The PDK used here is IHP SG13G2 with a modified .lib file: the timing, capacitance and power values were changed, while the .lef, .gds and wire RC files are unchanged. All results below are for the modified .lib, and differ from what the original PDK gives.

`src/rtl/muldiv_pkg.sv`:
```
// Shared types and constants for the iterative multiply/divide unit.
package muldiv_pkg;

    localparam int MD_ITER  = 32;
    localparam int MD_CNT_W = $clog2(MD_ITER);

    typedef enum logic [2:0] {
        OP_NONE  = 3'd0,
        OP_MULT  = 3'd1,
        OP_MULTU = 3'd2,
        OP_DIV   = 3'd3,
        OP_DIVU  = 3'd4,
        OP_MTHI  = 3'd5,
        OP_MTLO  = 3'd6,
        OP_RSVD  = 3'd7
    } md_op_t;

    typedef enum logic [1:0] {
        IDLE,
        RUN,
        FIX
    } state_t;

    // Selects which radix-2 iteration the step datapath performs.
    typedef enum logic {
        STEP_MUL,
        STEP_DIV
    } step_mode_t;

    // Ops that run through the iterative datapath and raise BUSY.
    function automatic logic op_is_arith(input md_op_t op);
        return (op == OP_MULT) || (op == OP_MULTU) || (op == OP_DIV) || (op == OP_DIVU);
    endfunction

endpackage

```
`src/rtl/muldiv_if.sv`:
```
// Execute-stage <-> muldiv unit bus: op request, operands, cancel, and HI/LO/BUSY back.
interface muldiv_if
    import muldiv_pkg::*;
#(
    parameter int WIDTH = 32
);
    logic             START;
    md_op_t           OP;
    logic [WIDTH-1:0] SRC_A;
    logic [WIDTH-1:0] SRC_B;
    logic             CANCEL;
    logic             BUSY;
    logic [WIDTH-1:0] HI;
    logic [WIDTH-1:0] LO;

    modport master (output START, OP, SRC_A, SRC_B, CANCEL, input BUSY, HI, LO);
    modport slave  (input START, OP, SRC_A, SRC_B, CANCEL, output BUSY, HI, LO);
endinterface

```
`src/rtl/muldiv_step.sv`:
```
// One radix-2 iteration: shift-add multiply or restoring shift-subtract divide.
module muldiv_step
    import muldiv_pkg::*;
#(
    parameter int W = 32
) (
    input  step_mode_t     mode,
    input  logic [2*W-1:0] acc,
    input  logic [W-1:0]   operand,
    output logic [2*W-1:0] acc_next
);
    logic [W:0]   sum;
    logic [W:0]   top;
    logic [W-1:0] diff;

    // Multiply keeps the multiplier in the low half and shifts right; divide
    // keeps remainder:quotient and shifts left, one bit per call.
    always_comb begin
        sum      = {1'b0, acc[2*W-1:W]} + (acc[0] ? {1'b0, operand} : {(W+1){1'b0}});
        top      = acc[2*W-1:W-1];
        diff     = top[W-1:0] - operand;
        acc_next = acc;
        if (mode == STEP_MUL) begin
            acc_next = {sum, acc[W-1:1]};
        end else if (top >= {1'b0, operand}) begin
            // remainder < divisor, so the low W bits of the difference are exact
            acc_next = {diff, acc[W-2:0], 1'b1};
        end else begin
            acc_next = {top[W-1:0], acc[W-2:0], 1'b0};
        end
    end
endmodule

```
`src/rtl/muldiv_unit.sv`:
```
// Iterative MULT/MULTU/DIV/DIVU unit owning the architectural HI/LO registers.
module muldiv_unit
    import muldiv_pkg::*;
#(
    parameter int WIDTH = 32
) (
    input  logic     CLK,
    input  logic     RESET,
    muldiv_if.slave  bus
);
    localparam logic [MD_CNT_W-1:0] LAST = MD_CNT_W'(MD_ITER - 1);

    state_t               state, state_next;
    logic [MD_CNT_W-1:0]  counter;
    logic [2*WIDTH-1:0]   acc, acc_next;
    logic [WIDTH-1:0]     operand;
    step_mode_t           mode;
    logic                 sign_a, sign_b;
    logic                 busy_q;
    logic [WIDTH-1:0]     hi_q, lo_q;

    logic                 accept, do_step, commit;
    logic                 is_arith, is_signed, is_mul;
    logic                 neg_a, neg_b;
    logic [WIDTH-1:0]     mag_a, mag_b;
    logic [2*WIDTH-1:0]   prod;
    logic [WIDTH-1:0]     quot, rem, res_hi, res_lo;

    muldiv_step #(.W(WIDTH)) u_step (
        .mode     (mode),
        .acc      (acc),
        .operand  (operand),
        .acc_next (acc_next)
    );

    // Classify the requested op and form operand magnitudes for the latch.
    always_comb begin
        is_arith  = op_is_arith(bus.OP);
        is_signed = (bus.OP == OP_MULT) || (bus.OP == OP_DIV);
        is_mul    = (bus.OP == OP_MULT) || (bus.OP == OP_MULTU);
        neg_a     = is_signed & bus.SRC_A[WIDTH-1];
        neg_b     = is_signed & bus.SRC_B[WIDTH-1];
        mag_a     = neg_a ? -bus.SRC_A : bus.SRC_A;
        mag_b     = neg_b ? -bus.SRC_B : bus.SRC_B;
    end

    // State register.
    always_ff @(posedge CLK or posedge RESET) begin
        if (RESET) state <= IDLE;
        else       state <= state_next;
    end

    // Next state: CANCEL from RUN or FIX always returns to IDLE.
    always_comb begin
        state_next = state;
        case (state)
            IDLE:    if (accept && is_arith) state_next = RUN;
            RUN:     if (bus.CANCEL) state_next = IDLE;
                     else if (counter == LAST) state_next = FIX;
            FIX:     state_next = IDLE;
            default: state_next = IDLE;
        endcase
    end

    // FSM outputs: request acceptance, iteration enable and result commit.
    always_comb begin
        accept  = (state == IDLE) && bus.START && !bus.CANCEL;
        do_step = (state == RUN) && !bus.CANCEL;
        commit  = (state == FIX) && !bus.CANCEL;
    end

    // Sign correction. A zero divisor leaves the dividend magnitude in the
    // remainder half, so re-applying the dividend sign recovers the raw SRC_A.
    always_comb begin
        prod   = (sign_a ^ sign_b) ? -acc : acc;
        quot   = (sign_a ^ sign_b) ? -acc[WIDTH-1:0] : acc[WIDTH-1:0];
        rem    = sign_a ? -acc[2*WIDTH-1:WIDTH] : acc[2*WIDTH-1:WIDTH];
        res_hi = rem;
        res_lo = quot;
        if (mode == STEP_MUL) begin
            res_hi = prod[2*WIDTH-1:WIDTH];
            res_lo = prod[WIDTH-1:0];
        end else if (operand == '0) begin
            res_lo = '1;
        end
    end

    // Datapath: operand latch, iteration, HI/LO writes and registered BUSY.
    always_ff @(posedge CLK or posedge RESET) begin
        if (RESET) begin
            acc     <= '0;
            operand <= '0;
            counter <= '0;
            mode    <= STEP_MUL;
            sign_a  <= 1'b0;
            sign_b  <= 1'b0;
            busy_q  <= 1'b0;
            hi_q    <= '0;
            lo_q    <= '0;
        end else begin
            busy_q <= (state_next != IDLE);
            if (accept && is_arith) begin
                // multiply: multiplier rides in the low half; divide: dividend does
                acc     <= {{WIDTH{1'b0}}, (is_mul ? mag_b : mag_a)};
                operand <= is_mul ? mag_a : mag_b;
                mode    <= is_mul ? STEP_MUL : STEP_DIV;
                sign_a  <= neg_a;
                sign_b  <= neg_b;
                counter <= '0;
            end else if (do_step) begin
                acc     <= acc_next;
                counter <= counter + MD_CNT_W'(1);
            end
            if (commit) begin
                hi_q <= res_hi;
                lo_q <= res_lo;
            end
            if (accept && bus.OP == OP_MTHI) hi_q <= bus.SRC_A;
            if (accept && bus.OP == OP_MTLO) lo_q <= bus.SRC_A;
        end
    end

    assign bus.BUSY = busy_q;
    assign bus.HI   = hi_q;
    assign bus.LO   = lo_q;
endmodule

```
`src/flat_wrapper.sv`:
```
// flat-port wrapper written by rule: the top's interface ports become plain ports
module muldiv_unit_flat import muldiv_pkg::*;
#(
    parameter int WIDTH = 32
)
  (CLK, RESET, bus_START, bus_OP, bus_SRC_A, bus_SRC_B, bus_CANCEL, bus_BUSY, bus_HI, bus_LO);
  muldiv_if #(.WIDTH(WIDTH)) bus_i ();
  input  logic CLK;
  input  logic RESET;
  input wire logic [$bits(bus_i.START)-1:0] bus_START;
  input wire logic [$bits(bus_i.OP)-1:0] bus_OP;
  input wire logic [$bits(bus_i.SRC_A)-1:0] bus_SRC_A;
  input wire logic [$bits(bus_i.SRC_B)-1:0] bus_SRC_B;
  input wire logic [$bits(bus_i.CANCEL)-1:0] bus_CANCEL;
  output wire logic [$bits(bus_i.BUSY)-1:0] bus_BUSY;
  output wire logic [$bits(bus_i.HI)-1:0] bus_HI;
  output wire logic [$bits(bus_i.LO)-1:0] bus_LO;
  assign bus_i.START = bus_START;
  assign bus_i.OP = bus_OP;
  assign bus_i.SRC_A = bus_SRC_A;
  assign bus_i.SRC_B = bus_SRC_B;
  assign bus_i.CANCEL = bus_CANCEL;
  assign bus_BUSY = bus_i.BUSY;
  assign bus_HI = bus_i.HI;
  assign bus_LO = bus_i.LO;
  muldiv_unit #(.WIDTH(WIDTH)) u_core (.CLK(CLK), .RESET(RESET), .bus(bus_i));
endmodule
```
`config.mk`:
```
export PLATFORM = ihp-sg13g2
export DESIGN_NAME = muldiv_unit_flat
export DESIGN_NICKNAME = d
export VERILOG_FILES = /design/src/rtl/muldiv_pkg.sv /design/src/rtl/muldiv_if.sv /design/src/rtl/muldiv_step.sv /design/src/rtl/muldiv_unit.sv /design/src/flat_wrapper.sv
export SDC_FILE = /design/constraint.sdc
export NUM_CORES = 1
export LEC_CHECK = 0
export BUFFER_PORTS_ARGS = -buffer_cell sg13g2_buf_2
export CAP_MARGIN = 15
export CORE_MARGIN = 18
export CORE_UTILIZATION = 65
export CTS_BUF_LIST = sg13g2_buf_4 sg13g2_buf_8
export DETAILED_ROUTE_END_ITERATION = 7
export GPL_ROUTABILITY_DRIVEN = 0
export HOLD_SLACK_MARGIN = 0.03
export LIB_FILES = /design/modified/sg13g2_stdcell_typ_1p20V_25C.lib
export PLACE_DENSITY = 0.86
export SLEW_MARGIN = 10
export SYNTH_ARGS = -nofsm -noshare
export SYNTH_HDL_FRONTEND = slang
export SYNTH_SLANG_ARGS = --single-unit
```
`constraint.sdc`:
```
create_clock -name CLK -period 9.66 [get_ports CLK]
set_clock_uncertainty 0.2 [all_clocks]
set_input_delay 0 -clock CLK [delete_from_list [all_inputs] [get_ports CLK]]
set_output_delay 0 -clock CLK [all_outputs]
set_load 0.03 [all_outputs]
```
`ihp-sg13g2_excerpts/config.mk`:
```
# Some lines of ihp-sg13g2/config.mk
# The design's config.mk overrides what is set with ?=.
export DONT_USE_CELLS += \
sg13g2_lgcp_1 \
sg13g2_sighold \
sg13g2_slgcp_1 \
sg13g2_dfrbp_2
export MIN_ROUTING_LAYER    ?= Metal2
export MAX_ROUTING_LAYER    ?= Metal5
```
`ihp-sg13g2_excerpts/tech.lef`:
```
# Some lines of ihp-sg13g2/lef/sg13g2_tech.lef
LAYER Metal2
  TYPE ROUTING ;
  DIRECTION VERTICAL ;
  PITCH 0.48 ;
  WIDTH 0.20 ;
END Metal2
LAYER Metal3
  TYPE ROUTING ;
  DIRECTION HORIZONTAL ;
  PITCH 0.42 ;
  WIDTH 0.20 ;
END Metal3
LAYER Metal4
  TYPE ROUTING ;
  DIRECTION VERTICAL ;
  PITCH 0.48 ;
  WIDTH 0.20 ;
END Metal4
LAYER Metal5
  TYPE ROUTING ;
  DIRECTION HORIZONTAL ;
  PITCH 0.42 ;
  WIDTH 0.20 ;
END Metal5
# Some lines of ihp-sg13g2/lef/sg13g2_stdcell.lef
SITE CoreSite
  CLASS CORE ;
  SIZE 0.48 BY 3.78 ;
END CoreSite
```
`ihp-sg13g2_excerpts/setRC.tcl`:
```
# Some lines of ihp-sg13g2/setRC.tcl
# kohm/um and pF/um, for estimates until the routed wires are extracted.
set_layer_rc -layer Metal2 -resistance 2.53519E-03 -capacitance 1.69121E-04
set_layer_rc -layer Metal3 -resistance 1.54329E-03 -capacitance 1.82832E-04
set_layer_rc -layer Metal4 -resistance 6.31424E-04 -capacitance 1.66454E-04
set_layer_rc -layer Metal5 -resistance 6.84051E-04 -capacitance 8.57431E-05
set_wire_rc -signal -resistance 2.07259E-03 -capacitance 1.73072E-04
set_wire_rc -clock -resistance 2.48603E-03 -capacitance 1.44812E-04
```
`ihp-sg13g2_excerpts/modified/cells.lib`:
```
/* modified .lib: these are not the original PDK's values */
/* Excerpt of the modified library that the flow read. Cells: for some kinds of gate, the type with
   the most instances after synthesis of run 1. Some cells of the worst setup path after layout of
   run 1 are included. Delay tables are given for some arcs of that path, cut to the rows and
   columns near its slews and loads. The other tables are samples, cut to their first index points.
   Everything else is left out. */
/* /design/modified/sg13g2_stdcell_typ_1p20V_25C.lib (modified) */
library (sg13g2_stdcell_typ_1p20V_25C) {
  delay_model : table_lookup;
  capacitive_load_unit (1,pf);
  leakage_power_unit : "1pW";
  time_unit : "1ns";
  voltage_unit : "1V";
  input_threshold_pct_fall : 50;
  input_threshold_pct_rise : 50;
  nom_voltage : 1.2;
  output_threshold_pct_fall : 50;
  output_threshold_pct_rise : 50;
  slew_lower_threshold_pct_fall : 20;
  slew_lower_threshold_pct_rise : 20;
  slew_upper_threshold_pct_fall : 80;
  slew_upper_threshold_pct_rise : 80;
  power_lut_template (POWER_7x7ds1) {
    variable_1 : input_transition_time;
    variable_2 : total_output_net_capacitance;
  }
  lu_table_template (TIMING_DELAY_7x7ds1) {
    variable_1 : input_net_transition;
    variable_2 : total_output_net_capacitance;
  }
  power_lut_template (passive_POWER_7x1ds1) {
    variable_1 : input_transition_time;
  }
  cell (sg13g2_a21oi_1) {
    area : 9.072;
    cell_leakage_power : 162.557;
    pin (Y) {
      direction : "output";
      function : "!((A1*A2)+B1)";
      timing () {
        related_pin : "A1";
        timing_sense : negative_unate;
        timing_type : combinational;
        cell_rise (TIMING_DELAY_7x7ds1) {
          index_1 ("0.0186, 0.0966, 0.174");
          index_2 ("0.001, 0.0234");
          values ( \
            "0.0576995, 0.219805", \
            "0.0893568, 0.259729", \
            "0.106686, 0.293296" \
          );
        }
      }
    }
    pin (A1) {
      direction : "input";
      capacitance : 0.00259197;
    }
    pin (A2) {
      direction : "input";
      capacitance : 0.00262256;
    }
    pin (B1) {
      direction : "input";
      capacitance : 0.00247533;
    }
  }
  cell (sg13g2_and2_1) {
    area : 9.072;
    cell_leakage_power : 134.858;
    pin (X) {
      direction : "output";
      function : "(A*B)";
      timing () {
        related_pin : "A";
        timing_sense : positive_unate;
        timing_type : combinational;
        cell_rise (TIMING_DELAY_7x7ds1) {
          index_1 ("0.0966, 0.174, 0.3294");
          index_2 ("0.001, 0.0234, 0.039");
          values ( \
            "0.0886385, 0.151421, 0.190685", \
            "0.10765, 0.171176, 0.210643", \
            "0.134519, 0.20067, 0.239918" \
          );
        }
      }
    }
    pin (A) {
      direction : "input";
      capacitance : 0.00180522;
    }
    pin (B) {
      direction : "input";
      capacitance : 0.00180065;
    }
  }
  cell (sg13g2_buf_1) {
    area : 7.2576;
    cell_leakage_power : 223.944;
    pin (X) {
      direction : "output";
      function : "A";
      timing () {
        related_pin : "A";
        timing_sense : positive_unate;
        timing_type : combinational;
        cell_rise (TIMING_DELAY_7x7ds1) {
          index_1 ("0.0186, 0.0966, 0.174");
          index_2 ("0.001, 0.0234, 0.039");
          values ( \
            "0.0402577, 0.0934052, 0.128702", \
            "0.0672092, 0.120875, 0.156229", \
            "0.0840683, 0.138331, 0.173618" \
          );
        }
      }
    }
    pin (A) {
      direction : "input";
      capacitance : 0.00203705;
    }
  }
  cell (sg13g2_dfrbpq_1) {
    area : 48.9888;
    cell_leakage_power : 520.726;
    pin (Q) {
      direction : "output";
      function : "IQ";
      timing () {
        related_pin : "CLK";
        timing_sense : non_unate;
        timing_type : rising_edge;
        cell_fall (TIMING_DELAY_7x7ds1) {
          index_1 ("0.0186, 0.0966");
          index_2 ("0.0234, 0.039");
          values ( \
            "0.200753, 0.233982", \
            "0.236979, 0.270339" \
          );
        }
      }
    }
    pin (CLK) {
      direction : "input";
      capacitance : 0.00293586;
      internal_power () {
        rise_power (passive_POWER_7x1ds1) {
          index_1 ("0.0186, 0.0966");
          values ( \
            "0.00662808, 0.0063963" \
          );
        }
      }
    }
    pin (D) {
      direction : "input";
      capacitance : 0.0015048;
    }
    pin (RESET_B) {
      direction : "input";
      capacitance : 0.00539186;
    }
    ff (IQ,IQN) {
      clear : "RESET_B'";
      clocked_on : "CLK";
      next_state : "D";
    }
  }
  cell (sg13g2_inv_1) {
    area : 5.4432;
    cell_leakage_power : 107.735;
    pin (Y) {
      direction : "output";
      function : "!(A)";
      timing () {
        related_pin : "A";
        timing_sense : negative_unate;
        timing_type : combinational;
        cell_rise (TIMING_DELAY_7x7ds1) {
          index_1 ("0.0186, 0.0966, 0.174");
          index_2 ("0.001, 0.0234, 0.039");
          values ( \
            "0.0267341, 0.110366, 0.166578", \
            "0.0517834, 0.165593, 0.224045", \
            "0.0642971, 0.209339, 0.274608" \
          );
        }
      }
    }
    pin (A) {
      direction : "input";
      capacitance : 0.00215059;
    }
  }
  cell (sg13g2_mux2_1) {
    area : 18.144;
    cell_leakage_power : 448.337;
    pin (X) {
      direction : "output";
      function : "(!S*A0)+(S*A1)";
      timing () {
        related_pin : "A0";
        timing_sense : positive_unate;
        timing_type : combinational;
        cell_rise (TIMING_DELAY_7x7ds1) {
          index_1 ("0.0186, 0.0966");
          index_2 ("0.001, 0.0234");
          values ( \
            "0.0660981, 0.125182", \
            "0.0958103, 0.155173" \
          );
        }
      }
    }
    pin (A0) {
      direction : "input";
      capacitance : 0.00214102;
    }
    pin (A1) {
      direction : "input";
      capacitance : 0.00222115;
    }
    pin (S) {
      direction : "input";
      capacitance : 0.00388874;
    }
  }
  cell (sg13g2_nand2_1) {
    area : 7.2576;
    cell_leakage_power : 163.304;
    pin (Y) {
      direction : "output";
      function : "!(A*B)";
    }
    pin (A) {
      direction : "input";
      capacitance : 0.00222217;
    }
    pin (B) {
      direction : "input";
      capacitance : 0.00229315;
    }
  }
  cell (sg13g2_nand2b_2) {
    area : 14.5152;
    pin (Y) {
      direction : "output";
      function : "!(!A_N*B)";
      timing () {
        related_pin : "B";
        timing_sense : negative_unate;
        timing_type : combinational;
        cell_fall (TIMING_DELAY_7x7ds1) {
          index_1 ("0.0186, 0.0966, 0.174, 0.3294");
          index_2 ("0.001, 0.0468");
          values ( \
            "0.0294213, 0.138133", \
            "0.0519468, 0.182302", \
            "0.0644604, 0.220693", \
            "0.0814433, 0.281091" \
          );
        }
      }
    }
    pin (A_N) {
      direction : "input";
      capacitance : 0.00169375;
    }
    pin (B) {
      direction : "input";
      capacitance : 0.00432406;
    }
  }
  cell (sg13g2_nor2_1) {
    area : 7.2576;
    cell_leakage_power : 85.4112;
    pin (Y) {
      direction : "output";
      function : "!(A+B)";
    }
    pin (A) {
      direction : "input";
      capacitance : 0.00234132;
    }
    pin (B) {
      direction : "input";
      capacitance : 0.00224768;
    }
  }
  cell (sg13g2_nor2b_2) {
    area : 12.7008;
    pin (Y) {
      direction : "output";
      function : "!(A+!B_N)";
      timing () {
        related_pin : "B_N";
        timing_sense : positive_unate;
        timing_type : combinational;
        cell_rise (TIMING_DELAY_7x7ds1) {
          index_1 ("0.0186, 0.0966, 0.174, 0.3294, 0.6408");
          index_2 ("0.001, 0.0468");
          values ( \
            "0.104481, 0.284596", \
            "0.155057, 0.335329", \
            "0.188634, 0.369961", \
            "0.237932, 0.421385", \
            "0.306143, 0.495583" \
          );
        }
      }
    }
    pin (A) {
      direction : "input";
      capacitance : 0.00436717;
    }
    pin (B_N) {
      direction : "input";
      capacitance : 0.00206396;
    }
  }
  cell (sg13g2_nor3_1) {
    area : 9.072;
    pin (Y) {
      direction : "output";
      function : "!(A+B+C)";
      timing () {
        related_pin : "B";
        timing_sense : negative_unate;
        timing_type : combinational;
        cell_fall (TIMING_DELAY_7x7ds1) {
          index_1 ("0.0186, 0.0966");
          index_2 ("0.0234, 0.039, 0.0648, 0.108");
          values ( \
            "0.102158, 0.146509, 0.219638, 0.34188", \
            "0.164142, 0.211765, 0.286421, 0.408637" \
          );
        }
      }
    }
    pin (A) {
      direction : "input";
      capacitance : 0.00231845;
    }
    pin (B) {
      direction : "input";
      capacitance : 0.00232714;
    }
    pin (C) {
      direction : "input";
      capacitance : 0.00223205;
    }
  }
  cell (sg13g2_nor3_2) {
    area : 16.3296;
    pin (Y) {
      direction : "output";
      function : "!(A+B+C)";
      timing () {
        related_pin : "C";
        timing_sense : negative_unate;
        timing_type : combinational;
        cell_rise (TIMING_DELAY_7x7ds1) {
          index_1 ("0.0186, 0.0966, 0.174, 0.3294");
          index_2 ("0.001, 0.0468, 0.078");
          values ( \
            "0.0615762, 0.33719, 0.519709", \
            "0.0924714, 0.376176, 0.559649", \
            "0.111442, 0.416886, 0.600284", \
            "0.137506, 0.495835, 0.684797" \
          );
        }
      }
    }
    pin (A) {
      direction : "input";
      capacitance : 0.00443496;
    }
    pin (B) {
      direction : "input";
      capacitance : 0.00442889;
    }
    pin (C) {
      direction : "input";
      capacitance : 0.00429032;
    }
  }
  cell (sg13g2_o21ai_1) {
    area : 9.072;
    cell_leakage_power : 249.481;
    pin (Y) {
      direction : "output";
      function : "!((A1+A2)*B1)";
      timing () {
        related_pin : "A1";
        timing_sense : negative_unate;
        timing_type : combinational;
        cell_rise (TIMING_DELAY_7x7ds1) {
          index_1 ("0.0186, 0.0966");
          index_2 ("0.001, 0.0234, 0.039");
          values ( \
            "0.0554784, 0.18561, 0.274717", \
            "0.0791391, 0.212507, 0.301848" \
          );
        }
      }
      internal_power () {
        related_pin : "B1";
        rise_power (POWER_7x7ds1) {
          index_1 ("0.0186, 0.0966, 0.174");
          index_2 ("0.001, 0.0234");
          values ( \
            "0.00101842, 0.00132726", \
            "0.000926194, 0.00118532", \
            "0.00101536, 0.00109833" \
          );
        }
      }
    }
    pin (A1) {
      direction : "input";
      capacitance : 0.00232637;
    }
    pin (A2) {
      direction : "input";
      capacitance : 0.00230501;
    }
    pin (B1) {
      direction : "input";
      capacitance : 0.00221464;
    }
  }
  cell (sg13g2_or2_1) {
    area : 9.072;
    cell_leakage_power : 245.875;
    pin (X) {
      direction : "output";
      function : "(A+B)";
    }
    pin (A) {
      direction : "input";
      capacitance : 0.00180219;
    }
    pin (B) {
      direction : "input";
      capacitance : 0.0016769;
    }
  }
  cell (sg13g2_or4_1) {
    area : 14.5152;
    pin (X) {
      direction : "output";
      function : "(A+B+C+D)";
      timing () {
        related_pin : "A";
        timing_sense : positive_unate;
        timing_type : combinational;
        cell_fall (TIMING_DELAY_7x7ds1) {
          index_1 ("0.0186, 0.0966");
          index_2 ("0.001, 0.0234");
          values ( \
            "0.173282, 0.254162", \
            "0.197634, 0.278494" \
          );
        }
      }
    }
    pin (A) {
      direction : "input";
      capacitance : 0.00188913;
    }
    pin (B) {
      direction : "input";
      capacitance : 0.00182292;
    }
    pin (C) {
      direction : "input";
      capacitance : 0.001799;
    }
    pin (D) {
      direction : "input";
      capacitance : 0.00173907;
    }
  }
  cell (sg13g2_xnor2_1) {
    area : 14.5152;
    cell_leakage_power : 196.715;
    pin (Y) {
      direction : "output";
      function : "!(A^B)";
      timing () {
        related_pin : "A";
        timing_sense : non_unate;
        timing_type : combinational;
        cell_rise (TIMING_DELAY_7x7ds1) {
          index_1 ("0.0186, 0.0966, 0.174");
          index_2 ("0.001, 0.0234, 0.039");
          values ( \
            "0.0462367, 0.158453, 0.234895", \
            "0.0696471, 0.185796, 0.262547", \
            "0.0841901, 0.209412, 0.286827" \
          );
        }
      }
      internal_power () {
        related_pin : "B";
        rise_power (POWER_7x7ds1) {
          index_1 ("0.0186, 0.0966");
          index_2 ("0.001, 0.0234");
          values ( \
            "0.00564781, 0.00562434", \
            "0.0054084, 0.00552034" \
          );
        }
      }
    }
    pin (A) {
      direction : "input";
      capacitance : 0.00410391;
    }
    pin (B) {
      direction : "input";
      capacitance : 0.00371447;
    }
  }
}
```
Results with the modified .lib:
* Cells and area after synthesis of run 1, for the excerpt's cell types *
instances and area
  library cell                   count  total area (um^2)
  buf_1                          284    2,061.2
  o21ai_1                        243    2,204.5
  nor2_1                         241    1,749.1
  nand2_1                        221    1,603.9
  a21oi_1                        184    1,669.2
  xnor2_1                        178    2,583.7
  dfrbpq_1                       171    8,377.1
  inv_1                          87     473.6
  and2_1                         83     753.0
  nor3_1                         64     580.6
  mux2_1                         31     562.5
  or2_1                          23     208.7
  nor3_2                         12     196.0
  or4_1                          9      130.6
  nand2b_2                       8      116.1
  nor2b_2                        3      38.1
  types not in the excerpt (22)  487    5,808.5
  all cells                      2,329  29,116.2

* Slew, load and delay along the final worst setup path of run 1 *
Loads are pin plus wire capacitance. Wire resistance can move a delay away from a plain table lookup.

start of the path
  kind = reg2reg
  clock arrival at the launching flip-flop = 0.2339 ns

arcs
  library cell  arc       edges         input wire delay (ns)  slew at the input (ns)  load capacitance (pF)  arc delay (ns)
  dfrbpq_1      CLK -> Q  rise -> fall  0.0000                 0.0211                  0.0273                 0.2101
  or4_1         A -> X    fall -> fall  0.0002                 0.0858                  0.0187                 0.2581
  nor4_2        C -> Y    fall -> rise  0.0004                 0.0886                  0.0172                 0.2800
  nand4_1       B -> Y    rise -> fall  0.0002                 0.2656                  0.0202                 0.3347
  nor4_2        D -> Y    fall -> rise  0.0007                 0.2894                  0.0163                 0.3028
  nand3b_1      B -> Y    rise -> fall  0.0001                 0.2887                  0.0235                 0.3176
  nor3_2        C -> Y    fall -> rise  0.0007                 0.2530                  0.0127                 0.2092
  nor2b_2       B_N -> Y  rise -> rise  0.0003                 0.1869                  0.0090                 0.2245
  nor2b_2       B_N -> Y  rise -> rise  0.0001                 0.0893                  0.0093                 0.1829
  nand2b_2      B -> Y    rise -> fall  0.0001                 0.0832                  0.0148                 0.0862
  nor3_2        C -> Y    fall -> rise  0.0003                 0.0687                  0.0171                 0.1802
  nand2b_2      B -> Y    rise -> fall  0.0004                 0.1893                  0.0193                 0.1302
  nor3_2        C -> Y    fall -> rise  0.0003                 0.1010                  0.0158                 0.1854
  nor2b_2       B_N -> Y  rise -> rise  0.0003                 0.1832                  0.0066                 0.2139
  nor3_1        B -> Y    rise -> fall  0.0000                 0.0842                  0.0454                 0.2186
  nor3_2        A -> Y    fall -> rise  0.0012                 0.3069                  0.0132                 0.2496
  and2_1        A -> X    rise -> rise  0.0002                 0.1776                  0.0108                 0.1362
  or4_1         D -> X    rise -> rise  0.0001                 0.0531                  0.0052                 0.0804
  nand4_1       C -> Y    rise -> fall  0.0000                 0.0339                  0.0159                 0.2173

end of the path
  data arrival time = 4.2578 ns
  required time = 9.5215 ns
  path slack = 5.2637 ns

Results with the modified .lib:
==> results.json, run 1 <==
{
  "criticalPathCategory": "reg2reg",
  "end_kind": "register",
  "vias": 18000,
  "synth_area_leader_cell": "dfrbpq_1",
  "row_count": 55,
  "ant_nets": 0,
  "track_usage": 0.1613,
  "num_antenna_cells": 0,
  "die_w_um": 247.7,
  "initial_core_util": 0.6632,
  "synth_area_per_cell_um2": 12.50,
  "seqCellArea_um2": 8377,
  "hold_viol": 0,
  "syn_nets": 2400,
  "hpwl_um": 55300,
  "die_y_um": 247.7,
  "dp_slack_ps": 5749,
  "grt_max_degree": 17,
  "insertion_delay_ps": 240,
  "cap_violations": 0,
  "drv_fanout": 1,
  "yosysWarnings": 1,
  "final_cell_mix": "o21ai_1 (243), nor2_1 (241), buf_1 (229)",
  "cts_tree": "done",
  "fmax_mhz": 227.5,
  "period_minus_slack_ps": 4396,
  "top_level_ports": 136,
  "setup_ws_ps": 5264,
  "viasPerCell": 7.227,
  "peakVddDrop_uv": 1671,
  "drc": 0,
  "grt_pass1_wl_um": 116700,
  "worst_pin_slew_ps": 793.3,
  "cp.required_ps": 9520,
  "slew_violations": 0,
  "fillCellCount": 1910,
  "fin_tns_setup_ps": 0,
  "taps": 0,
  "drt_pre_antenna_iters": 5,
  "synth.distinct_cells": 38,
  "utilization": 0.7266,
  "yosys.area.top_type_share": 0.2877,
  "port_buffers": 135,
  "p_total_mw": 2.977,
  "clk_pin_slew_ps": 20,
  "htreeDepth": 5,
  "wl_metal2_um": 33980,
  "drt-initial-drc-count": 1773,
  "die-area_um2": 61330,
  "drive_gt1_frac": 0.09558,
  "syn_inst": 2329,
  "ys_ff_latch": 171,
  "post-route-period-util": 0.4551,
  "wl_metal4_um": 10210,
  "coreArea_um2": 43910,
  "worstSetupStartpointType": "register",
  "nets": 2552,
  "final_common_cell": "o21ai_1",
  "finalSetupViolCount": 0,
  "p_per_area_nw_per_um2": 93.31,
  "critical_path_arrival_ps": 4260,
  "cts_root_buf": "buf_8",
  "clock-sinks": 171,
  "min_path_type": "reg2reg",
  "yosysSeqAreaShare": 0.2877,
  "metal3_length_um": 32050,
  "cp_max_fo": 7,
  "rsz0062_at_grt": "no",
  "fin_hold_ws_ps": 68.13,
  "maxUsedRoutingLayer": "Metal5",
  "numCtsBuffers": 49,
  "slew_headroom": 0.6836,
  "grt_antenna_before_repair": 0,
  "status": "complete, but fails checks",
  "overflow": 0,
  "synthesis.area_um2": 29120,
  "multi_input_comb_area_um2": 17410,
  "power_leakage_nw": 1600,
  "syn_to_final_growth_pct": 9.564,
  "routed_wl_um": 76590,
  "cts_buffer_depth": 3,
  "grt_pass1_vias": 16550,
  "wire_per_inst_um": 30.76,
  "violations": "fanout limit",
  "synth.area.top_cells": "dfrbpq_1 (29%), xnor2_1 (8.9%), o21ai_1 (7.6%)"
}
## what timing repair did
action / CTS / global route
resized for setup: 0 / 0
setup buffers: 0 / 0
hold endpoints to repair: 136 / 0
hold buffers: 87 / 0
setup endpoints to repair: 0 / 0
## metrics by stage
step / std cells / instance area, um^2
finish: 2490 / 31900
global route: 2490 / 31900
CTS: 2490 / 31900
detailed placement: 2343 / 29170
global placement: 2343 / 29170
floorplan: 2329 / 29120
## power by group
group          switching, mW  internal, mW
logic                  0.914         0.481
clock network          0.238         0.418
registers              0.172         0.752
total                   1.32          1.65
## worst max-delay path, cell delays in order (launching register included)
cell and delay [ps]:
dfrbpq_1 210, or4_1 260, nor4_2 280, nand4_1 330
nor4_2 300, nand3b_1 320, nor3_2 210, nor2b_2 220
nor2b_2 180, nand2b_2 90, nor3_2 180, nand2b_2 130
nor3_2 190, nor2b_2 210, nor3_1 220, nor3_2 250
and2_1 140, or4_1 80, nand4_1 220
## registers in the layout (all words and copies together) (netlist names), 2 cells and up
register and flops:
u_core.acc 64, u_core.bus.HI 32, u_core.counter 5, u_core.state 2, u_core.operand 32, u_core.bus.LO 32
## synthesized netlist by cell type
master	instances
a21o_1	48
nor2b_2	3
a22oi_1	81
or3_1	9
nand2_1	221
nor2_1	241
or2_1	23
mux2_1	31
and3_1	7
nand2b_1	34
xnor2_1	178
nand2b_2	8
inv_2	2
or4_1	9
nor2_2	3
a221oi_1	48
nand2_2	2
buf_1	284
dfrbpq_1	171
nor4_2	6
and4_1	5
a21oi_2	6
nor3_2	12
nand4_1	19
xor2_1	60
nand3_1	41
nor2b_1	18
and2_1	83
inv_1	87
buf_8	4
a21oi_1	184
buf_2	40
buf_4	22
nand3b_1	8
nor4_1	23
inv_4	1
o21ai_1	243
nor3_1	64
## per-layer routing
layer   up-vias  track usage
Metal5        -     0.001238
Metal4       38      0.02515
Metal3     1537       0.2401
Metal2     8234       0.3987
Metal1     8187            -
## area by class of cell
class                           count  area share
Clock buffer                       60     0.04123
Multi-Input combinational cell   1718      0.5456
Timing Repair Buffer              451      0.1350
Sequential cell                   171      0.2626
Inverter                           90     0.01564
## cells by family after synthesis
family	share of synthesized area
AND/OR/NAND/NOR	0.2486
multiplexers	0.01932
buffers and inverters	0.1146
flip-flops	0.2877
XOR/XNOR	0.1186
AO/OA/AOI/OAI	0.2111
## worst paths after layout
kind / startpoint / to / slack [ps] / cells past startpoint
worst min register to register: u_core.operand[25] / u_core.operand[25] / 70 / 2
worst min-delay path: u_core.operand[25] / u_core.operand[25] / 70 / 2
min in group asynchronous: RESET / u_core.bus.LO[24] / 280 / 3
max in group asynchronous: RESET / u_core.bus.HI[6] / 7920 / 8
worst max register to register: u_core.acc[0] / u_core.bus.HI[14] / 5260 / 18
worst max-delay path: u_core.acc[0] / u_core.bus.HI[14] / 5260 / 18
Power figures use the tool's default switching activity.
==> inputs of run 2 (changes only) <==
--- a/config.mk
+++ b/config.mk
@@ -8,13 +8,13 @@
 export BUFFER_PORTS_ARGS = -buffer_cell sg13g2_buf_2
 export CAP_MARGIN = 15
 export CORE_MARGIN = 18
-export CORE_UTILIZATION = 65
+export CORE_UTILIZATION = 63
 export CTS_BUF_LIST = sg13g2_buf_4 sg13g2_buf_8
 export DETAILED_ROUTE_END_ITERATION = 7
 export GPL_ROUTABILITY_DRIVEN = 0
 export HOLD_SLACK_MARGIN = 0.03
 export LIB_FILES = /design/modified/sg13g2_stdcell_typ_1p20V_25C.lib
-export PLACE_DENSITY = 0.86
+export PLACE_DENSITY = 0.84
 export SLEW_MARGIN = 10
 export SYNTH_ARGS = -nofsm -noshare
 export SYNTH_HDL_FRONTEND = slang
==> constraint.sdc (replaced) <==
create_clock -name CLK -period 4.5 [get_ports CLK]
set_clock_uncertainty 0.2 [all_clocks]
set_input_delay 0 -clock CLK [delete_from_list [all_inputs] [get_ports CLK]]
set_output_delay 0 -clock CLK [all_outputs]
set_load 0.03 [all_outputs]
Results with the modified .lib:
==> results.json, run 2 (same netlist as run 1, synthesis figures left out) <==
{
  "final_common_cell": "o21ai_1",
  "internal-power_mw": 3.553,
  "criticalPathCategory": "reg2reg",
  "worstSetupStartpointType": "register",
  "row_count": 56,
  "port_buffers": 135,
  "nets": 2549,
  "routed_wl_um": 75980,
  "track_usage": 0.1575,
  "die_y_um": 251.0,
  "ant_nets": 0,
  "worst_pin_slew_ps": 653.7,
  "min_path_type": "in2async",
  "peakVddDrop_uv": 6655,
  "critical_path_arrival_ps": 4040,
  "grt_max_degree": 17,
  "htreeDepth": 5,
  "grt_pass1_vias": 16380,
  "post-route-period-util": 0.9201,
  "period_minus_slack_ps": 4140,
  "grt_antenna_before_repair": 0,
  "maxUsedRoutingLayer": "Metal5",
  "fillCellCount": 2056,
  "drt-initial-drc-count": 1941,
  "clock-sinks": 171,
  "wl_metal2_um": 34500,
  "cap_violations": 0,
  "coreArea_um2": 45420,
  "cts_tree": "done",
  "clk_pin_slew_ps": 30,
  "cts_buffer_depth": 3,
  "numCtsBuffers": 49,
  "r2r_slack_ps": 360,
  "multi_input_comb_area_um2": 17410,
  "largest_reg_flops": 64,
  "drc": 0,
  "rsz0062_at_grt": "no",
  "vias": 17860,
  "drt_pre_antenna_iters": 5,
  "cp.required_ps": 4400,
  "wire_per_inst_um": 30.55,
  "slew_headroom": 0.7393,
  "p_comb_frac": 0.468,
  "swShare": 0.4430,
  "overflow": 0,
  "slowest_delay_ps": 320,
  "switching_power_mw": 2.827,
  "hpwl_um": 55460,
  "metal3_length_um": 31950,
  "power_leakage_nw": 1754,
  "num_antenna_cells": 0,
  "syn_to_final_growth_pct": 9.552,
  "cp_max_fo": 8,
  "seqPwrFrac": 0.311,
  "die-area_um2": 63000,
  "clock_power_share": 0.221,
  "taps": 0,
  "fmax_mhz": 241.5,
  "fin_tns_setup_ps": 0,
  "drive_gt1_frac": 0.09570,
  "fin_area_um2": 31900,
  "utilization": 0.7024,
  "top_level_ports": 136,
  "seqCellArea_um2": 8377,
  "die_w_um": 251.0,
  "wl_metal4_um": 9173,
  "path_delay_family": "simple AND/OR/NAND/NOR gates",
  "viasPerCell": 7.181,
  "end_kind": "register",
  "drv_fanout": 1,
  "cts_root_buf": "buf_8",
  "regMostFlops": "u_core.acc",
  "placedInstanceArea_um2": 29130,
  "hold_viol": 0,
  "cp_slowest_cell": "nand4_1",
  "violations": "fanout limit",
  "finalSetupViolCount": 0,
  "p_per_area_nw_per_um2": 200.1,
  "grt_pass1_wl_um": 116600,
  "initial_core_util": 0.6411,
  "final_cell_mix": "o21ai_1 (243), nor2_1 (241), buf_1 (224)",
  "insertion_delay_ps": 240,
  "slew_violations": 0,
  "crit_chain": "or4_1 > nor4_2 > nand4_1 > nor4_2 > nand3b_1 > nor3_2 > nor2b_2 > nor2b_2 > nand2b_2 > nor3_2 > nand2b_2 > nor3_2 > nor2b_2 > or3_1 > and2_1 > and4_1 > a21oi_2 > xnor2_1 > o21ai_1",
  "status": "complete, but fails checks",
  "path_buf_inv": 0
}
[run 2: path summary, 6_finish.rpt]
path                                   startpoint           endpoint  cells past startpoint
worst max-delay path                u_core.acc[0]  u_core.bus.HI[29]                     19
worst min-delay path                        RESET      u_core.acc[8]                      2
worst max register to register      u_core.acc[0]  u_core.bus.HI[29]                     19
worst min register to register  u_core.counter[4]    u_core.state[1]                      2
max in group asynchronous                   RESET     u_core.acc[55]                      7
min in group CLK                u_core.counter[4]    u_core.state[1]                      2
[run 2: area by class of cell]
type                       instances  area share
inverter                          90     0.01564
timing repair buffer             448      0.1349
clock buffer                      60     0.04124
multi-input combinational       1718      0.5456
sequential                       171      0.2626
[run 2: power groups by stage]
stage	sequential, mW	clock [mW]	combinational (mW)
3_5_place_dp	1.96	0	2.76
6_report	1.98	1.41	2.99
2_1_floorplan	1.84	0	2.22
3_3_place_gp	1.94	0	2.66
4_1_cts	1.95	1.38	2.86
5_1_grt	2.02	1.46	3.29
[run 2: what timing repair did]
item / 4_1_cts / 5_1_grt
hold buffers: 89 / 0
setup buffers: 0 / 0
gates resized for setup: 0 / 0
hold endpoints to repair: 131 / 0
[run 2: per-layer routing]
layer,vias to the layer above,GRT usage
Metal2,8250,0.3912
Metal4,46,0.02163
Metal5,-,0
Metal1,8177,-
Metal3,1385,0.2354
[run 2: metrics by stage]
step	hold WS [ps]	worst slack [ps]	power (mW)	cells
finish	59.00	359.5	6.382	2487
global route	71.55	72.82	6.775	2487
CTS	52.03	518.0	6.200	2487
detailed placement	31.17	530.9	4.723	2338
global placement	28.70	686.3	4.605	2338
floorplan	-61.16	138.2	4.061	2329
[run 2: worst reg2reg max path, stage delays in order, from the launching register on]
cell and delay (ps):
dfrbpq_1 220, or4_1 290, nor4_2 260, nand4_1 320
nor4_2 290, nand3b_1 230, nor3_2 150, nor2b_2 210
nor2b_2 190, nand2b_2 80, nor3_2 130, nand2b_2 120
nor3_2 200, nor2b_2 240, or3_1 150, and2_1 190
and4_1 250, a21oi_2 100, xnor2_1 90, o21ai_1 90
==> inputs of run 3 (changes only) <==
--- a/config.mk
+++ b/config.mk
@@ -8,13 +8,13 @@
 export BUFFER_PORTS_ARGS = -buffer_cell sg13g2_buf_2
 export CAP_MARGIN = 15
 export CORE_MARGIN = 18
-export CORE_UTILIZATION = 63
+export CORE_UTILIZATION = 55
 export CTS_BUF_LIST = sg13g2_buf_4 sg13g2_buf_8
 export DETAILED_ROUTE_END_ITERATION = 7
 export GPL_ROUTABILITY_DRIVEN = 0
 export HOLD_SLACK_MARGIN = 0.03
 export LIB_FILES = /design/modified/sg13g2_stdcell_typ_1p20V_25C.lib
-export PLACE_DENSITY = 0.84
+export PLACE_DENSITY = 0.74
 export SLEW_MARGIN = 10
 export SYNTH_ARGS = -nofsm -noshare
 export SYNTH_HDL_FRONTEND = slang
Results with the modified .lib:
==> results.json, run 3 (same netlist as run 1, synthesis figures left out) <==
{
  "dp_slack_ps": 518.8,
  "port_buffers": 135,
  "grt_antenna_before_repair": 0,
  "routed_wl_um": 73140,
  "cp-endpoint": "u_core.bus.HI[29]",
  "final_common_cell": "o21ai_1",
  "cp_max_fo": 8,
  "p_comb_frac": 0.464,
  "cts.repair.resized": 0,
  "hpwl_um": 56480,
  "largest_reg_flops": 64,
  "viasPerCell": 6.856,
  "utilization": 0.6130,
  "insertion_delay_ps": 240,
  "post-route-period-util": 0.9019,
  "period_minus_slack_ps": 4058,
  "row_count": 60,
  "hold_start": "u_core.operand[19]",
  "violations": "fanout limit",
  "p_total_mw": 6.298,
  "worstSetupStartpointType": "register",
  "die-area_um2": 70810,
  "syn_to_final_growth_pct": 9.546,
  "fin_hold_ws_ps": 93.06,
  "drive_gt1_frac": 0.09566,
  "grt_max_degree": 17,
  "cts_setup_buffers": 0,
  "grt_pass1_wl_um": 112200,
  "ant_nets": 0,
  "die_w_um": 266.1,
  "critical_path_arrival_ps": 3960,
  "drt_pre_antenna_iters": 5,
  "slew_violations": 0,
  "switching_power_mw": 2.743,
  "drt-initial-drc-count": 1346,
  "p_per_area_nw_per_um2": 197.4,
  "finalNonFillerCells": 2488,
  "criticalPathCategory": "reg2reg",
  "die_y_um": 266.1,
  "placedInstanceArea_um2": 29150,
  "r2r_end": "u_core.bus.HI[29]",
  "cts_hold_buf": 88,
  "internal-power_mw": 3.552,
  "coreArea_um2": 52040,
  "finalSetupViolCount": 0,
  "end_kind": "register",
  "drc": 0,
  "r2r_slack_ps": 440,
  "wl_metal2_um": 34570,
  "dp_cells": 2340,
  "hold_viol": 0,
  "clk_pin_slew_ps": 20,
  "clock-sinks": 171,
  "regMostFlops": "u_core.acc",
  "vias": 17060,
  "fmax_mhz": 246.4,
  "r2r_cells": 19,
  "peakVddDrop_uv": 3602,
  "taps": 0,
  "cp.required_ps": 4400,
  "drv_fanout": 1,
  "fin_area_um2": 31900,
  "overflow": 0,
  "grt_pass1_vias": 16220,
  "htreeDepth": 5,
  "swShare": 0.4356,
  "crit_start": "u_core.acc[0]",
  "worst_pin_slew_ps": 737.9,
  "rsz0062_at_grt": "no",
  "slew_headroom": 0.7057,
  "cts_buffer_depth": 3,
  "cap_violations": 0,
  "num_antenna_cells": 0,
  "status": "complete, but fails checks",
  "cts_root_buf": "buf_8",
  "top_level_ports": 136,
  "min_path_type": "reg2reg",
  "initial_core_util": 0.5596,
  "setup_ws_ps": 441.6,
  "fin_tns_setup_ps": 0,
  "final_cell_mix": "o21ai_1 (243), nor2_1 (241), buf_1 (226)",
  "wire_per_inst_um": 29.40,
  "cts_tree": "done",
  "power_leakage_nw": 2384,
  "r2r_start": "u_core.acc[0]",
  "nets": 2550,
  "seqPwrFrac": 0.313,
  "numCtsBuffers": 49,
  "metal3_length_um": 32910,
  "track_usage": 0.1334,
  "clock_power_share": 0.222,
  "wl_metal4_um": 5598
}
[run 3: area by class of cell]
cell class	instances	area [um^2]
fill	2763	20140
sequential	171	8377
timing repair buffer	449	4302
clock buffer	60	1315
multi-input combinational	1718	17410
inverter	90	499.0
[run 3: per-layer routing]
layer,part of all wire,vias to the layer above,GRT usage
Metal2,0.47,8009,0.3259
Metal4,0.077,10,0.003831
Metal5,0.00081,-,0
Metal1,-,8173,-
Metal3,0.45,865,0.2150
[run 3: worst min-delay path by stage]
stage,endpoint,cells past startpoint
after floorplan,u_core.bus.HI[20],2
after global placement,u_core.bus.HI[30],3
after detailed placement,u_core.bus.HI[30],3
after CTS,u_core.acc[17],5
after global routing,u_core.bus.LO[3],3
final,u_core.operand[19],1
[run 3: critical path, stage by stage (launching register included)]
cell and delay [ps]:
dfrbpq_1 220, or4_1 260, nor4_2 250, nand4_1 270, nor4_2 270, nand3b_1 260, nor3_2 160, nor2b_2 190
nor2b_2 180, nand2b_2 80, nor3_2 150, nand2b_2 110, nor3_2 210, nor2b_2 240, or3_1 140, and2_1 180
and4_1 250, a21oi_2 110, xnor2_1 100, o21ai_1 110
[run 3: power by group through the flow]
stage | Sequential (mW) | Clock (mW) | Combinational [mW]
after floorplan | 1.84 | 0 | 2.22
after global placement | 1.96 | 0 | 2.70
after detailed placement | 1.97 | 0 | 2.76
after CTS | 1.96 | 1.39 | 2.85
after global routing | 2.02 | 1.46 | 3.24
final | 1.97 | 1.40 | 2.92
